--- src/rtl/alu_exec_seq.sv ---
// alu_exec_seq: ALU execute stage that decodes ALUop/Funct into a 4-bit control
//   code and executes it. Single-cycle ops finish in one cycle. Multiply uses an
//   iterative shift-add datapath. Divide uses an iterative restoring datapath and
//   is present only when ALU_EXEC_SEQ_DIV_EN is defined.
// Ports:
//   clk, rst_n           clock, asynchronous active-low reset
//   in_valid, in_ready   request handshake; ALUop, Funct, A, B are sampled on accept
//   out_valid, out_ready result handshake; Result, ALUcont, Zero, DivByZero are held
//                        stable while out_valid && !out_ready
module alu_exec_seq #(
    parameter int WIDTH = 32
) (
    input  logic             clk,
    input  logic             rst_n,
    input  logic             in_valid,
    output logic             in_ready,
    input  logic [1:0]       ALUop,
    input  logic [5:0]       Funct,
    input  logic [WIDTH-1:0] A,
    input  logic [WIDTH-1:0] B,
    output logic             out_valid,
    input  logic             out_ready,
    output logic [WIDTH-1:0] Result,
    output logic [3:0]       ALUcont,
    output logic             Zero,
    output logic             DivByZero
);
    localparam int CW = $clog2(WIDTH) + 1;
`ifdef ALU_EXEC_SEQ_DIV_EN
    typedef enum logic [1:0] {IDLE, MUL, DIV, DONE} state_t;
`else
    typedef enum logic [1:0] {IDLE, MUL, DONE} state_t;
`endif
    state_t           state_q;
    logic [WIDTH-1:0] result_q, acc_q, opa_q, opb_q, alu_d, acc_d;
    logic [CW-1:0]    cnt_q;
    logic [3:0]       cont_q, cont_d;
    // acc_q is the product accumulator in MUL and the partial remainder in DIV.
    // opa_q is the multiplicand (shifts left) or the dividend/quotient (shifts left).
    // opb_q is the multiplier (shifts right) or the divisor.
    always_comb begin
        cont_d = ALUop == 2'b00 ? 4'd2 :
                 ALUop == 2'b01 ? 4'd6 :
                 ALUop == 2'b11 ? 4'd1 :
                 Funct == 6'b100000 ? 4'd2 :
                 Funct == 6'b100010 ? 4'd6 :
                 Funct == 6'b100101 ? 4'd1 :
                 Funct == 6'b101010 ? 4'd7 :
                 Funct == 6'b011000 ? 4'd3 :
`ifdef ALU_EXEC_SEQ_DIV_EN
                 Funct == 6'b011010 ? 4'd4 :
`endif
                 4'd0;
        // Code 4 only reaches this single-cycle path when B == 0 (divide by zero).
        alu_d = cont_d == 4'd2 ? A + B :
                cont_d == 4'd6 ? A - B :
                cont_d == 4'd1 ? A | B :
                cont_d == 4'd7 ? {{(WIDTH-1){1'b0}}, $signed(A) < $signed(B)} :
                cont_d == 4'd4 ? '1 :
                A & B;
        acc_d = acc_q + (opb_q[0] ? opa_q : '0);
    end
`ifdef ALU_EXEC_SEQ_DIV_EN
    logic [WIDTH:0] sh, diff;
    logic           ge, dbz_q;
    // The remainder stays below the divisor, so the shifted value fits in
    // WIDTH+1 bits and the top bit of the difference is a clean borrow flag.
    always_comb begin
        sh   = {acc_q, opa_q[WIDTH-1]};
        diff = sh - {1'b0, opb_q};
        ge   = !diff[WIDTH];
    end
    assign DivByZero = dbz_q;
`else
    assign DivByZero = 1'b0;
`endif
    always_ff @(posedge clk or negedge rst_n) begin
        if (!rst_n) begin
            state_q  <= IDLE;
            result_q <= '0;
            cont_q   <= '0;
            acc_q    <= '0;
            opa_q    <= '0;
            opb_q    <= '0;
            cnt_q    <= '0;
`ifdef ALU_EXEC_SEQ_DIV_EN
            dbz_q    <= 1'b0;
`endif
        end else begin
            case (state_q)
                IDLE: if (in_valid) begin
                    cont_q <= cont_d;
                    acc_q  <= '0;
                    opa_q  <= A;
                    opb_q  <= B;
                    cnt_q  <= CW'(WIDTH);
`ifdef ALU_EXEC_SEQ_DIV_EN
                    dbz_q  <= cont_d == 4'd4 && B == '0;
`endif
                    if (cont_d == 4'd3)
                        state_q <= MUL;
`ifdef ALU_EXEC_SEQ_DIV_EN
                    else if (cont_d == 4'd4 && B != '0)
                        state_q <= DIV;
`endif
                    else begin
                        result_q <= alu_d;
                        state_q  <= DONE;
                    end
                end
                MUL: begin
                    acc_q <= acc_d;
                    opa_q <= opa_q << 1;
                    opb_q <= opb_q >> 1;
                    cnt_q <= cnt_q - CW'(1);
                    if (cnt_q == CW'(1)) begin
                        result_q <= acc_d;
                        state_q  <= DONE;
                    end
                end
`ifdef ALU_EXEC_SEQ_DIV_EN
                DIV: begin
                    acc_q <= ge ? diff[WIDTH-1:0] : sh[WIDTH-1:0];
                    opa_q <= {opa_q[WIDTH-2:0], ge};
                    cnt_q <= cnt_q - CW'(1);
                    if (cnt_q == CW'(1)) begin
                        result_q <= {opa_q[WIDTH-2:0], ge};
                        state_q  <= DONE;
                    end
                end
`endif
                DONE: if (out_ready) state_q <= IDLE;
                default: state_q <= IDLE;
            endcase
        end
    end
    assign in_ready  = state_q == IDLE;
    assign out_valid = state_q == DONE;
    assign Result    = result_q;
    assign ALUcont   = cont_q;
    assign Zero      = result_q == '0;
endmodule

--- config.mk ---
export PLATFORM = ihp-sg13g2
export DESIGN_NAME = alu_exec_seq
export DESIGN_NICKNAME = d
export VERILOG_FILES = /design/src/rtl/alu_exec_seq.sv
export SDC_FILE = /design/constraint.sdc
export NUM_CORES = 1
export LEC_CHECK = 0
export BUFFER_PORTS_ARGS = -buffer_cell sg13g2_buf_4
export CAP_MARGIN = 20
export CORE_MARGIN = 25
export CORE_UTILIZATION = 55
export DETAILED_ROUTE_END_ITERATION = 10
export PLACE_DENSITY = 0.74
export RECOVER_POWER = 25
export SLEW_MARGIN = 10
export SYNTH_ARGS = -nofsm -noshare
export SYNTH_HDL_FRONTEND = slang
export SYNTH_SLANG_ARGS = --single-unit
--- constraint.sdc ---
create_clock -name clk -period 3.5 [get_ports clk]
set_input_delay 0.35 -clock clk [delete_from_list [all_inputs] [get_ports clk]]
set_output_delay 0.35 -clock clk [all_outputs]
set_load 0.03 [all_outputs]
# Yosys cells after proc, flatten, opt, wreduce, memory -nomap -nowiden
# Cells that the tools add are included.
# totals
elab_cells	73
inputBits	76
register_bits	140
out_inout_bits	40
# classes
n_mux	31
bitwise	2
eq_ne	20
addsub	4
n_reduce_logical	8
order_cmp	1
# op_table
op	n
$mux 32	12
$pmux 32 s2	4
$add 32x32->32	2
$and 32x32->32	1
$logic_not 32->1	1
$lt 32x32->1	1
$or 32x32->32	1
$sub 32x32->32	1
$eq 6x6->1 const B	4
$mux 3	7
$pmux 6 s2	1
$mux 2	5
$eq 3x3->1 const B	3
$eq 3x2->1 const B	2
$eq 6x1->1 const B	1
$eq 6x5->1 const B	1
$mux 6	1
$ne 2x2->1 const B	3
$pmux 2 s3	1
$sub 6x1->6 const B	1
$eq 2x1->1 const B	2
$eq 2x2->1 const B	2
$logic_not 2->1	2
$reduce_and 2->1	2
5 further kinds	5

# Logic depth before layout (Yosys ltp)
# Gate-level depths: netlist of the first run.
# depth
depth_word	18
mapped_depth	22

# Worst setup path after synthesis of the first run
# No wires, ideal clock.
# synth_timing
path_type	input port to flip-flop
startpoint	input B[0]
endpoint	register result_q[31], in the netlist Result[31]
setup_slack_ns	0.620
stages	20
required_ns	3.371
arrival_time_ns	2.752
setup_time_ns	0.129
path_cell_list	buf_16 -> nand2b_2 -> buf_8 -> a221oi_1 -> a22oi_1 -> nand4_1 -> nand4_1 -> buf_4 -> a221oi_1 -> or4_1 -> nand4_1 -> nand4_1 -> buf_4 -> a221oi_1 -> nor4_2 -> nor4_1 -> nor4_2 -> mux2_2 -> nor4_2 -> a22oi_1
# synth_via
elab_chain_cells	6
elab_cells_between_ends	7
cone_classes	add/sub: 2; mux: 5
# synth_lines
item	line_no	rtl
start: declaration	20	input logic [WIDTH-1:0] B,
$sub 32x32->32	56	cont_d == 4'd6 ? A - B :
$mux 32	56	
$mux 32 (*)	55	alu_d = cont_d == 4'd2 ? A + B :
$mux 32 (*)	100	if (cont_d == 4'd3)
$mux 32 (*)	91	IDLE: if (in_valid) begin
$pmux 32 s2 (*)	90	case (state_q)
end signal: assignment	107	result_q <= alu_d;
end: declaration	35	logic [WIDTH-1:0] result_q, acc_q, opa_q, opb_q, alu_d, acc_d;
# Every way passes the cells marked *; elsewhere a longest branch is shown, timed or not. The select of a mux whose other input is x is not followed.
# A chain may end at the register's enable or synchronous reset.

# Final worst setup path of the first run
# layout_timing
startpoint	register opb_q[0]
endpoint	register result_q[31], in the netlist Result[31]
# layout_via
elab_chain_cells	4
# layout_lines
item	line_no	rtl
start: declaration	35	
start signal: assignment	114	opb_q <= opb_q >> 1;
$mux 32	61	acc_d = acc_q + (opb_q[0] ? opa_q : '0);
$add 32x32->32	61	
$mux 32	116	if (cnt_q == CW'(1)) begin
$pmux 32 s2	90	
# Every way passes these cells. The select of a mux whose other input is x is not followed.

==> out/qor.yml, run 1 <==
outcome: "complete, but fails checks"
violations: "fanout limit"
synth_area_leader_cell: "dfrbpq_1"
setup_ws_ns: 0.285
rsz0062_at_grt: "no"
syn_inst: 1952
num_vias: 13799
slew-limit-headroom_pct: 77.7
syn_to_final_growth_pct: 8.40
pre_cts_slack_ns: 0.176
root_buffer: "buf_8"
post-cts-setup-buffers: 0
cpMostUsedCell: "a221oi_1"
crit_arrival_ns: 3.46
wl_per_cell_um: 28.2
critPathTopFamily: "compound AO/OA/AOI/OAI gates"
slew_violations: 0
drive_gt1_share_pct: 9.13
routed_wl_mm: 57.8
p_per_area_nw_per_um2: 266
required_ns: 3.74
initial_core_util_pct: 55.5
peakVddDrop_mv: 4.13
pwr-share-seq_pct: 44.2
synth.top_cell.area_share_pct: 28.2
timing.final.crit_share_pct: 91.9
power_leakage_nw: 1220
ant_nets: 0
cp_slowest_cell: "dfrbpq_1"
fin_worst_skew_ns: 0.0113
final_hold_viol_count: 0
clkLatencyLatePin_ns: 0.37
syn_area_um2: 24100
cts_tree: "built"
htreeDepth: 5
row_count: 55
path_cells: "inv_2 > a221oi_1 > nand4_1 > a22oi_1 > a21o_1 > a21oi_1 > nor4_1 > nor4_2 > o21ai_1 > o21ai_1 > a221oi_1 > a221oi_1 > a221oi_1 > mux2_1 > nor4_2 > a22oi_1"
power_switching_w: 0.00206
power.internal_w: 0.00489
timing.hold.ws_ns: 0.145
layout_common_cells: "a21oi_1 (234), nand2_1 (219), o21ai_1 (212)"
die_h_um: 259
cts_buffers: 49
synth_warnings: 1
avgSynthCellArea_um2: 12.4
path_class: "flop to flop"
fanout_violations: 1
io_pins: 116
nets: 2116
p_total_w: 0.00695
critPathBufInv: 1
finalSetupViolations: 0
ys_seq_area_share_pct: 28.2
maxCapViolCount: 0
grt_usage_pct: 11.1
synth-seq-cells: 139
worst-path-max-fanout: 8
drt-initial-drc-count: 1215
grt_pass1_vias: 13206
grt_overflow: 0
cts_hold_buf: 0
worst_slew_pin_slew_ns: 0.559
max_freq_ghz: 0.311
drc: 0
antenna_found_initial: 0
path_clk_slew_ns: 0.03
core_um2: 43400
swShare_pct: 29.6
layout_min_cycle_time_ns: 3.21
viasPerCell: 6.73
dr.pass1.iters: 5
cts_resized: 0
setup_tns_ns: 0
min_path_type: "input port to flop"
die_w_um: 259
routabilityCongestion: 0.502
p_comb_share_pct: 27.5
port_buffers: 113
ys_types: 38
grt_pass1_wl_mm: 89.6
synth_area_leaders: "dfrbpq_1 (28%), a21oi_1 (8.8%), o21ai_1 (8.0%)"
cts_buffer_depth: 3
die_area_um2: 67300
fin_util_pct: 60.2
cpPeakStageDelay_ns: 0.28
hpwl_mm: 46.5
grt_max_degree: 17
tapCellCount: 0
mostFrequentLayoutCell: "a21oi_1"
crit_path_start_kind: "flop"
antenna_cells: 0
cts_sinks: 139
critPathCaptureType: "flop"
p_clk_share_pct: 28.3
-- metal layers --
layer   track usage [%]  vias up  wire, µm
Metal3             18.1      551     26300
Metal1                -     6883         -
Metal4            0.424       12      2940
Metal2             26.6     6353     28400
Metal5           0.0961        -       222
-- state kept, by name, indices dropped and copies added, names as in the netlist --
signal   cells
ALUcont      3
opa_q       32
cnt_q        6
Result      32
opb_q       32
state_q      2
acc_q       32
-- per-stage QoR --
step / instance area [µm²] / instances
3_5_place_dp: 24600 / 1989
5_1_grt: 26100 / 2049
2_1_floorplan: 24100 / 1953
6_report: 26100 / 2049
3_3_place_gp: 24600 / 1989
4_1_cts: 26100 / 2049
-- power groups by stage --
stage	Clock [W]	Sequential (W)	Combinational, W
after floorplan	0	0.00303	0.00132
after global placement	0	0.00307	0.00184
after detailed placement	0	0.00308	0.00188
after CTS	0.00197	0.00307	0.00190
after global routing	0.00206	0.00312	0.00209
final	0.00197	0.00307	0.00191
-- final cells by class --
type	instances	area, µm²
tie cells	2	14.5
flip-flops and latches	139	6810
inverters	93	544
clock buffers	49	1500
fillers	2426	17300
multi-input cells	1458	14200
clock inverters	11	59.9
repair buffers	297	2970
-- cells in the mapped netlist --
cell type / number
nor2b_1: 22
nand2b_1: 32
mux2_2: 2
nand2_1: 219
o21ai_1: 212
nor2b_2: 2
or3_1: 6
and3_1: 8
inv_1: 82
buf_8: 26
nor4_2: 5
inv_4: 2
a21o_1: 81
buf_2: 16
xor2_1: 39
a21oi_1: 234
a221oi_1: 62
buf_4: 13
nand4_1: 13
nor3_1: 55
dfrbpq_1: 139
nor4_1: 28
nor2_1: 188
nor3_2: 2
nand2b_2: 2
tielo: 1
a22oi_1: 32
and2_1: 46
mux2_1: 8
or4_1: 9
buf_16: 2
nand3_1: 40
xnor2_1: 81
buf_1: 204
nand3b_1: 10
inv_8: 1
or2_1: 20
inv_2: 8
-- cell families (layout without fill, tap and decap cells) --
logic type	count (synthesis)	in the layout	synth area share (%)
AO/OA/AOI/OAI	621	621	26.2
multiplexers	10	10	0.768
buffers and inverters	354	450	12.7
AND/OR/NAND/NOR	707	707	24.8
flip-flops	139	139	28.2
XOR/XNOR	120	120	7.22
other	1	2	0.0301
-- final timing paths --
path	slack, ns	endpoint	depth (start not counted)	start
setup / recovery	0.29	Result[31]	16	opb_q[0]
setup reg to reg	0.29	Result[31]	16	opb_q[0]
hold / removal	0.15	state_q[1]	2	out_ready
min in group asynchronous	0.26	Result[19]	1	rst_n
max in group asynchronous	2.43	opb_q[4]	4	rst_n
hold reg to reg	0.29	opb_q[13]	2	opb_q[13]
(Power assumes the default switching activity.)
==> run 2: changes to the inputs <==
--- a/config.mk
+++ b/config.mk
@@ -10,9 +10,8 @@
 export CORE_MARGIN = 25
 export CORE_UTILIZATION = 55
 export DETAILED_ROUTE_END_ITERATION = 10
-export PLACE_DENSITY = 0.74
+export PLACE_DENSITY = 0.77
 export RECOVER_POWER = 25
-export SLEW_MARGIN = 10
 export SYNTH_ARGS = -nofsm -noshare
 export SYNTH_HDL_FRONTEND = slang
 export SYNTH_SLANG_ARGS = --single-unit
==> constraint.sdc (replaced) <==
create_clock -name clk -period 2.85 [get_ports clk]
set_input_delay 0.285 -clock clk [delete_from_list [all_inputs] [get_ports clk]]
set_output_delay 0.285 -clock clk [all_outputs]
set_load 0.03 [all_outputs]
==> run 2 against run 1 <==
First-iteration DRC count is 4.6% lower. The run still ends with fanout limit unresolved. Clock power grew 22%. Cell count grew 5.4%. Flip-flop and latch count stayed put. Design area is 3.7% higher. Register-to-register slack worse by 0.21 ns. Setup slack worse by 0.21 ns. Clock-buffer cell count did not move. Clock skew grew 0.00082 ns. Critical path depth grew 1. Highest routed layer unchanged.
==> out/qor.yml, run 2 (synthesis gave the netlist of run 1 again) <==
maxCapViolCount: 0
layout_common_cells: "buf_1 (277), a21oi_1 (229), nand2_1 (218)"
grt_pass1_vias: 13678
antenna_found_initial: 0
p_total_w: 0.00866
drive_gt1_share_pct: 10.2
r2r_slack_ns: 0.08
max_freq_ghz: 0.361
metal3_length_mm: 26.7
routed_wl_mm: 59.0
hpwl_mm: 47.4
drt-initial-drc-count: 1159
fanout_violations: 1
die_area_um2: 67300
metal2_length_mm: 28.4
drc: 0
grt_overflow: 0
rsz0062_at_grt: "yes"
violations: "fanout limit"
crit_arrival_ns: 3.01
final_cells: 2160
setup_ws_ns: 0.0778
slew_violations: 0
slew-limit-headroom_pct: 78.6
initial_core_util_pct: 55.5
fin_worst_skew_ns: 0.0121
outcome: "complete, but fails checks"
path_clk_slew_ns: 0.03
die_h_um: 259
grt_pass1_wl_mm: 91.0
syn_to_final_growth_pct: 12.4
root_buffer: "buf_8"
ant_nets: 0
port_buffers: 113
worst_slew_pin_slew_ns: 0.538
tapCellCount: 0
peakVddDrop_mv: 4.69
viasPerCell: 6.62
fin_util_pct: 62.4
grt_usage_pct: 11.2
clkLatencyLatePin_ns: 0.38
cts_buffers: 49
final_hold_viol_count: 0
mostFrequentLayoutCell: "buf_1"
cts_hold_buf: 0
worst-path-max-fanout: 4
htreeDepth: 5
die_w_um: 259
crit_path_end: "Result[30]"
cts_sinks: 139
row_count: 55
power_leakage_nw: 1180
crit_path_start_kind: "flop"
dr.pass1.iters: 5
dr_wl_metal4_mm: 3.73
required_ns: 3.09
antenna_cells: 0
routabilityCongestion: 0.507
core_um2: 43400
path_class: "flop to flop"
grt_max_degree: 17
pre_cts_slack_ns: -0.150
min_path_type: "input port to flop"
finalSetupViolations: 0
layout_min_cycle_time_ns: 2.77
fill_cells: 2315
crit-reg2reg-capture: "Result[30]"
cts_buffer_depth: 3
p_per_area_nw_per_um2: 320
wl_per_cell_um: 27.3
startpoint: "acc_q[0]"
io_pins: 116
setup_tns_ns: 0
worstReg2RegStart: "acc_q[0]"
place_inst: 2086
ff2ff_path_depth: 17
timing.final.crit_share_pct: 97.3
cts_tree: "built"
nets: 2227
num_vias: 14295
critPathCaptureType: "flop"
## run 2: cell count changes in the layout (fill, tap and decap cells not counted), moves of 5 or more
cell | before | now
buf_4 | 112 | 118
dfrbpq_1 | 139 | 133
buf_1 | 183 | 277
dfrbpq_2 | 0 | 6
a21oi_1 | 234 | 229
a21oi_2 | 0 | 5
buf_2 | 2 | 12
## run 2: worst min path at each step
stage	startpoint	endpoint	slack [ns]	depth (start not counted)
after global placement	opb_q[10]	opb_q[10]	0.27	2
after global routing	out_ready	state_q[1]	0.06	2
after detailed placement	opb_q[14]	opb_q[14]	0.28	2
after floorplan	opb_q[13]	opb_q[13]	0.26	2
after CTS	out_ready	state_q[1]	0.06	2
final	out_ready	state_q[1]	0.09	2
## run 2: report_power, final
group,switching [W],internal (W)
sequential,0.000362,0.00339
combinational,0.00148,0.00102
clock,0.000738,0.00167
## run 2: what timing repair did
action | CTS | global route
setup buffers | 0 | 14
endpoints found under the setup margin | 1 | 7
gates resized for setup | 0 | 21
pin swaps | 3 | 34
gates cloned | 0 | 0
## run 2: metal layers
metal	vias up	share of wire [%]	GRT usage, %
Metal5	-	0.16	0
Metal2	6528	48	27.1
Metal4	13	6.3	0.487
Metal1	7119	-	-
Metal3	635	45	18.3
## run 2: per-stage QoR
step	instance area, µm²	hold WS (ns)
floorplan	24100	0.262
global placement	25300	0.272
detailed placement	25300	0.276
CTS	26900	0.0644
global route	27100	0.0615
finish	27100	0.0889
## run 2: layout make-up
cell class                 count  area (µm²)  area share, %
timing repair buffer         408        3860           14.2
clock buffer                  49        1500           5.55
clock inverter                11        59.9          0.221
multi-input combinational   1458       14300           52.8
inverter                      93         544           2.01
tie                            2        14.5         0.0536
sequential                   139        6820           25.2
## run 2: worst max-delay path, cell delays in order, from the launching register on
cell      delay [ns]
dfrbpq_2        0.19
a21oi_2         0.07
o21ai_1         0.11
o21ai_1         0.17
a22oi_1         0.16
a221oi_1        0.23
a221oi_1        0.13
o21ai_1         0.18
and3_2          0.21
nor4_1          0.05
or4_1           0.22
a221oi_1        0.17
buf_2           0.13
a22oi_1         0.09
nor3_2          0.10
xor2_1          0.22
a221oi_1        0.13
nor3_2          0.10
==> run 3: changes to the inputs <==
--- a/config.mk
+++ b/config.mk
@@ -10,7 +10,7 @@
 export CORE_MARGIN = 25
 export CORE_UTILIZATION = 55
 export DETAILED_ROUTE_END_ITERATION = 10
-export PLACE_DENSITY = 0.77
+export PLACE_DENSITY = 0.74
 export RECOVER_POWER = 25
 export SYNTH_ARGS = -nofsm -noshare
 export SYNTH_HDL_FRONTEND = slang
==> constraint.sdc (replaced) <==
create_clock -name clk -period 3.4 [get_ports clk]
set_input_delay 0.34 -clock clk [delete_from_list [all_inputs] [get_ports clk]]
set_output_delay 0.34 -clock clk [all_outputs]
set_load 0.03 [all_outputs]
==> run 3 against run 2 <==
The run still ends with fanout limit unresolved. Via count is 4.6% lower. Flip-flop and latch count did not move. Clock-buffer cell count unchanged. Global-route usage fell by 0.27 points. Total power shrank 17%. Core utilization shrank 2.0 points. Highest routed layer unchanged. Non-clock buffer count down 99. Hold slack better by 0.034 ns. Die area unchanged. Sequential power is 16% lower.
==> out/qor.yml, run 3 (synthesis gave the netlist of run 1 again) <==
outcome: "complete, but fails checks"
violations: "fanout limit"
stdcell_area_um2: 26200
cts_buffer_depth: 3
io_pins: 116
drt-initial-drc-count: 1108
core_um2: 43400
p_comb_share_pct: 27.4
cts_buffers: 49
crit_path_start_kind: "flop"
cts_sinks: 139
wl_per_cell_um: 27.8
slew_violations: 0
grt_usage_pct: 11.0
grt_pass1_wl_mm: 88.5
post-cts-setup-buffers: 0
grt_util_metal2_pct: 26.3
hpwl_mm: 46.3
die_h_um: 259
syn_to_final_growth_pct: 8.73
p_per_area_nw_per_um2: 274
metal3_length_mm: 26.3
critPathCaptureType: "flop"
place_inst: 2001
min_path_type: "input port to flop"
dr.pass1.iters: 5
antenna_cells: 0
port_buffers: 113
fanout_violations: 1
pwr-share-seq_pct: 44.0
p_total_w: 0.00717
die_w_um: 259
tapCellCount: 0
power.internal_w: 0.00504
rsz0062_at_grt: "no"
cts_hold_buf: 0
final_hold_viol_count: 0
num_vias: 13633
swShare_pct: 29.8
peakVddDrop_mv: 13.7
cts_resized: 0
crit_arrival_ns: 3.35
layout_min_cycle_time_ns: 3.11
fill_cells: 2407
htreeDepth: 5
grt_overflow: 0
final_cells: 2061
cts_tree: "built"
nets: 2128
metal3_usage_pct: 18.2
routed_wl_mm: 57.4
mostFrequentLayoutCell: "a21oi_1"
dpl_cell_area_um2: 24700
dr_wl_metal4_mm: 2.93
grt.busiest_layer: "Metal2"
initial_core_util_pct: 55.5
worst-path-max-fanout: 6
finalSetupViolations: 0
metal2_length_mm: 28.0
path_class: "flop to flop"
fin_worst_skew_ns: 0.00878
layout_common_cells: "a21oi_1 (234), nand2_1 (219), o21ai_1 (212)"
timing.final.crit_share_pct: 91.5
root_buffer: "buf_8"
seq_area_um2: 6810
ant_nets: 0
row_count: 55
die_area_um2: 67300
timing.hold.ws_ns: 0.123
drive_gt1_share_pct: 9.02
slew-limit-headroom_pct: 76.6
grt_max_degree: 17
power_leakage_nw: 1220
p_clk_share_pct: 28.5
max_freq_ghz: 0.321
routabilityCongestion: 0.499
antenna_found_initial: 0
metal4_usage_pct: 0.177
viasPerCell: 6.61
path_clk_slew_ns: 0.03
power_switching_w: 0.00214
setup_tns_ns: 0
clkLatencyLatePin_ns: 0.37
worst_slew_pin_slew_ns: 0.588
multiInputGateArea_um2: 14200
drc: 0
required_ns: 3.64
grt_pass1_vias: 13129
maxCapViolCount: 0
## run 3: changes by cell type in the layout (fill, tap and decap cells not counted), sizes merged
cell	before	now
buf	457	358
## run 3: worst max-delay path, cell delays in order (launching register included)
cell and delay [ns]:
dfrbpq_1 0.23, a21oi_1 0.09, o21ai_1 0.13, o21ai_1 0.19
a22oi_1 0.22, a221oi_1 0.26, a221oi_1 0.16, o21ai_1 0.17
and3_1 0.19, nor4_1 0.06, or4_1 0.27, a221oi_1 0.24
a22oi_1 0.13, nor3_1 0.15, xor2_1 0.25, a221oi_1 0.14
nor3_2 0.10
## run 3: power by group through the flow
stage | clock network [W] | logic, W | registers [W]
2_1_floorplan | 0 | 0.00136 | 0.00312
3_3_place_gp | 0 | 0.00190 | 0.00316
3_5_place_dp | 0 | 0.00195 | 0.00317
4_1_cts | 0.00205 | 0.00196 | 0.00316
5_1_grt | 0.00214 | 0.00217 | 0.00321
6_report | 0.00205 | 0.00197 | 0.00316
## run 3: metal layers
metal,vias up,share of wire (%)
Metal2,6213,49
Metal3,490,46
Metal4,14,5.1
Metal5,-,0.21
Metal1,6916,-
## run 3: final timing paths
| path | from | endpoint | slack, ns | cells after the start |
|---|---|---|---|---|
| max in group asynchronous | rst_n | opa_q[28] | 2.04 | 5 |
| worst min register to register | opb_q[13] | opb_q[13] | 0.28 | 2 |
| worst max-delay path | opa_q[0] | Result[30] | 0.29 | 16 |
| worst max register to register | opa_q[0] | Result[30] | 0.29 | 16 |
| worst min-delay path | out_ready | state_q[1] | 0.12 | 2 |
| min in group asynchronous | rst_n | ALUcont[2] | 0.32 | 1 |
## run 3: per-stage QoR
| stage | setup slack [ns] | util, % |
|---|---|---|
| 3_3_place_gp | 0.182 | 56.8 |
| 6_report | 0.288 | 60.4 |
| 5_1_grt | 0.0359 | 60.4 |
| 3_5_place_dp | 0.0924 | 56.8 |
| 4_1_cts | 0.333 | 60.4 |
| 2_1_floorplan | 0.530 | - |
## run 3: final cells by class
| type | count | share of cell area, % |
|---|---|---|
| clock buffers | 49 | 5.74 |
| inverters | 93 | 2.08 |
| flip-flops and latches | 139 | 26.0 |
| clock inverters | 11 | 0.228 |
| tie cells | 2 | 0.0554 |
| multi-input cells | 1458 | 54.3 |
| repair buffers | 309 | 11.6 |
